`config.mk`:
```
export PLATFORM = asap7
export DESIGN_NAME = video_acc_sequencer
export DESIGN_NICKNAME = d
export VERILOG_FILES = /design/src/rtl/video_acc_sequencer.sv
export SDC_FILE = /design/constraint.sdc
export NUM_CORES = 1
export LEC_CHECK = 0
export BUFFER_PORTS_ARGS = -buffer_cell BUFx2_ASAP7_75t_R
export CORE_ASPECT_RATIO = 0.9
export CORE_MARGIN = 1
export CORE_UTILIZATION = 51
export CORNER = TC
export DETAILED_ROUTE_END_ITERATION = 7
export PLACE_DENSITY = 0.86
export RECOVER_POWER = 100
export SLEW_MARGIN = 20
export SYNTH_ARGS = -nofsm -noshare
export SYNTH_HDL_FRONTEND = slang
export SYNTH_SLANG_ARGS = --single-unit
```
`constraint.sdc`:
```
# times in ps, capacitances in fF
create_clock -name aclk -period 400 [get_ports aclk]
set_clock_uncertainty 10 [all_clocks]
set_input_delay 80 -clock aclk [delete_from_list [all_inputs] [get_ports aclk]]
set_output_delay 80 -clock aclk [all_outputs]
set_load 2 [all_outputs]
```
`src/rtl/video_acc_sequencer.sv`:
```
// Instruction sequencer: pops opcodes, sets router dest, starts src/dst movers, retires when both idle.
// Latency pop->retire 4 edges minimum; each start valid holds until its ready, fetch stalls while busy or halted.
module video_acc_sequencer #(
    parameter int DEST_WIDTH = 3,
    parameter int CNT_WIDTH  = 16
) (
    input  logic                  aclk,
    input  logic                  aresetn,
    input  logic                  inst_valid,
    input  logic [31:0]           inst_data,
    output logic                  inst_pop,
    input  logic                  halt,
    output logic                  src_valid,
    input  logic                  src_ready,
    output logic                  dst_valid,
    input  logic                  dst_ready,
    output logic [DEST_WIDTH-1:0] routing_dest,
    output logic                  busy,
    output logic [CNT_WIDTH-1:0]  retired,
    output logic                  illegal,
    input  logic                  illegal_clr
);

    typedef enum logic [1:0] {
        IDLE  = 2'd0,
        START = 2'd1,
        WAIT  = 2'd2
    } state_t;

    state_t     state, state_nxt;
    logic [5:0] opcode;
    logic       op_nop;
    logic       op_legal;
    logic       start_inst;
    logic       retire;
    logic       unused_hi;

    assign opcode    = inst_data[5:0];
    assign unused_hi = ^inst_data[31:6];
    assign op_nop    = (opcode == 6'h00);
    // MOV/DCT/IDCT/CHROMA occupy 0x08..0x0B; the low two bits are the destination
    assign op_legal  = (opcode[5:2] == 4'b0010);

    assign inst_pop   = aresetn && (state == IDLE) && inst_valid && !halt;
    assign start_inst = inst_pop && op_legal;
    assign retire     = (state == WAIT) && src_ready && dst_ready;
    assign busy       = (state != IDLE);

    always_ff @(posedge aclk or negedge aresetn) begin
        if (!aresetn) begin
            state <= IDLE;
        end else begin
            state <= state_nxt;
        end
    end

    always_comb begin
        state_nxt = state;
        case (state)
            IDLE:    if (start_inst) state_nxt = START;
            // one full cycle with both valids low keeps WAIT off a stale ready
            START:   if (!src_valid && !dst_valid) state_nxt = WAIT;
            WAIT:    if (retire) state_nxt = IDLE;
            default: state_nxt = IDLE;
        endcase
    end

    always_ff @(posedge aclk or negedge aresetn) begin
        if (!aresetn) begin
            src_valid    <= 1'b0;
            dst_valid    <= 1'b0;
            routing_dest <= '0;
            retired      <= '0;
            illegal      <= 1'b0;
        end else begin
            if (start_inst) begin
                src_valid    <= 1'b1;
                dst_valid    <= 1'b1;
                routing_dest <= DEST_WIDTH'(opcode[1:0]);
            end else begin
                if (src_valid && src_ready) src_valid <= 1'b0;
                if (dst_valid && dst_ready) dst_valid <= 1'b0;
            end

            if (retire) retired <= retired + 1'b1;

            if (inst_pop && !op_legal && !op_nop) begin
                illegal <= 1'b1;
            end else if (illegal_clr) begin
                illegal <= 1'b0;
            end
        end
    end

endmodule
```
==> impl_results.md <==
* Total track usage at 0.0655
* Setup crit end kind: output pin
* # rows at 19
* DRT antenna net count at 0
* Max VDD drop at between 1 and 1.5 mV
* Final hold vios at 0
* Final HPWL DP at 250 um
* Hold depth at 2
* Share of cells above drive strength 1 at 0.337
* Iteration-0 DRC Markers at 30
* WS Path Type: reg -> out
* Post-CTS setup buffer count at 0
* CTS Sinks at 23
* DRT Pass-1 Iters at 3
* Max-slew violations at 0
* Post-synthesis cell count at 109
* Post-synth top area share at 0.522
* Starting Density at 0.543
* Top post-synthesis cells by area: DFFASRHQNx1 (52%), XNOR2x2 (8.6%), INVx1 (6.6%)
* Setup_tns at 0 ps
* Via density at 5.38
* Final Setup Violations at 0
* Warnings from Yosys at 1
* Yosys cell types at 20
* CTS Hold Buffers Added at 0
* Die height at 7.43 um
* Sequential fraction of the synthesis area at 0.522
* Fillers at between 150 and 200
* Crit share post-route at 0.796
* Post-route DRC violation count at 0
* First-pass GRT wire length at slightly above 500 um
* Mapped Avg Cell Area at approximately 0.15 um2
* Vias in the first global route at 1148
* Leak at 14.0 nW
* Inserted Clock Buffers at 3
* I/O pin cnt at 63
* Vias at 1114
* PostCTS Resize Cnt at 0
* WP data arrival at 228 ps
* Required @ worst endpoint at between 300 and 400 ps
* Reg2Reg Capture Point: retired[11]
* Chip width at ~8.0 um
* GPL Wtd Cong at 0.485
* Worst-Skew Late Latency at 49 ps
* Yosys reg bits at 23
* CTS root buffer: BUFx2
* Largest net degree at the start of global routing at 24
* Routed Wire Length at 299 um
* Area grow syn2layout at 29.3%
* # Max-Cap Violations at 0
* Number of I/O port buffers at 35
* Ys flop type: DFFASRHQNx1
* Clock transition at the registers of the reported paths at 40 ps
* Startpoint Class: register
* Hold endpoint: dst_valid
* Post-synth top area cell: DFFASRHQNx1
* Crit Path Max Fanout at 7
* Area of the die at 59.6 um2
* P per Cell Area at 5830 mW/mm2
* Core region area at 30.7 um2
* Cell area after synthesis at 16.7 um2
* Rel. slew slack at 0.685
* Avg WL per Cell at 1.44 um
* Total grt overflow at 0
* Async set-reset flop share out of synthesis at 1.00
* Post-Place Cells at roughly 200
* RSZ-0062 raised after global routing: false
* Reg2reg start: retired[3]
* Outcome: finished clean
* CTS max path bufs at 2
* # diodes at 0
* Final std cells w/o fill at 207
* CTS tree: built
* Reg2Reg Setup Slack at 91 ps
* Crit path time final at between 300 and 400 ps
* Cells on worst reg2reg path at 4
* Hold crit path type: in -> reg
* Min-delay src: dst_ready
* Htree depth at 1
* Commonest cells post-synth: INVx1 (25), DFFASRHQNx1 (23), XNOR2x2 (9), OR4x1 (7), AND2x2 (6)
* Count leader, synth: INVx1
* Nets at 209
* Slew @ Worst Pin at slightly above 100 ps
* Fmax at ~3100 MHz
## metrics by stage
| step | util | power [mW] | area [um2] | hold slack [ps] | worst slack, ps |
|---|---|---|---|---|---|
| after global placement | 0.689 | 0.0886 | 21.2 | 53.8 | 93.8 |
| after floorplan | - | 0.0776 | 17.7 | 48.8 | 129 |
| after CTS | 0.703 | 0.127 | 21.6 | 24.4 | 82.3 |
| after detailed placement | 0.689 | 0.0893 | 21.2 | 55.4 | 89.6 |
| after global routing | 0.702 | 0.130 | 21.6 | 23.2 | 74.7 |
| final | 0.702 | 0.126 | 21.6 | 24.2 | 81.7 |
## worst max-delay path, cell delays in order (launching register included)
cell	delay (ps)
DFFASRHQNx1	88
AND4x1	47
AND2x2	24
BUFx2	20
## per-layer routing
layer	global-route usage	wire, um
M7	0	0
M6	0	0
M5	0.0456	29
M4	0.0135	21
M3	0.140	159
M2	0.122	89
## flip-flops by register name, indices dropped and copies added (netlist names)
register	cells
src_valid	1
dst_valid	1
retired	16
illegal	1
state	2
routing_dest	2
## cells by family (layout without fill, tap and decap cells)
group | Yosys count | count (layout) | synth area share
xor+xnor | 14 | 14 | 0.139
flops | 23 | 23 | 0.522
compound gates | 10 | 10 | 0.0646
buf+inv | 27 | 65 | 0.0786
simple gates | 33 | 33 | 0.190
other cells | 2 | 24 | 0.00524
## cell usage in the layout (no fill, tap or decap)
master,count
NAND2x1,3
AO21x1,3
OR5x1,3
NOR2x1,4
AND4x1,2
AND2x2,6
BUFx2,39
OR2x2,2
BUFx10,1
OR3x1,5
OR4x1,7
DFFASRHQNx1,23
AO32x1,2
TIEHIx1,23
XNOR2x2,9
OAI21x1,5
TIELOx1,1
INVx1,25
NOR3x1,1
XNOR2x1,5
## power by group
| part | internal, mW | switching [mW] |
|---|---|---|
| registers | 0.0546 | 0.00476 |
| clock network | 0.0182 | 0.0202 |
| logic | 0.0131 | 0.0149 |
| total | 0.0860 | 0.0398 |
## worst max-delay path by stage
| stage | from | end | cells after the start |
|---|---|---|---|
| 2_1_floorplan | retired[3] | retired[10] | 5 |
| 3_3_place_gp | src_ready | retired[15] | 5 |
| 3_5_place_dp | dst_ready | retired[11] | 5 |
| 4_1_cts | state[1] | inst_pop | 3 |
| 5_1_grt | state[1] | inst_pop | 3 |
| 6_report | state[1] | inst_pop | 3 |
## area by class of cell
| cell class | instances | area (um2) | share of cell area |
|---|---|---|---|
| Multi-Input combinational cell | 57 | 6.58 | 0.305 |
| Clock buffer | 4 | 0.423 | 0.0196 |
| Inverter | 25 | 1.09 | 0.0506 |
| Tap cell | 38 | 1.11 | 0.0513 |
| Sequential cell | 23 | 8.72 | 0.404 |
| Tie cell | 24 | 1.05 | 0.0486 |
| Timing Repair Buffer | 36 | 2.62 | 0.122 |
(Power assumes the default switching activity.)
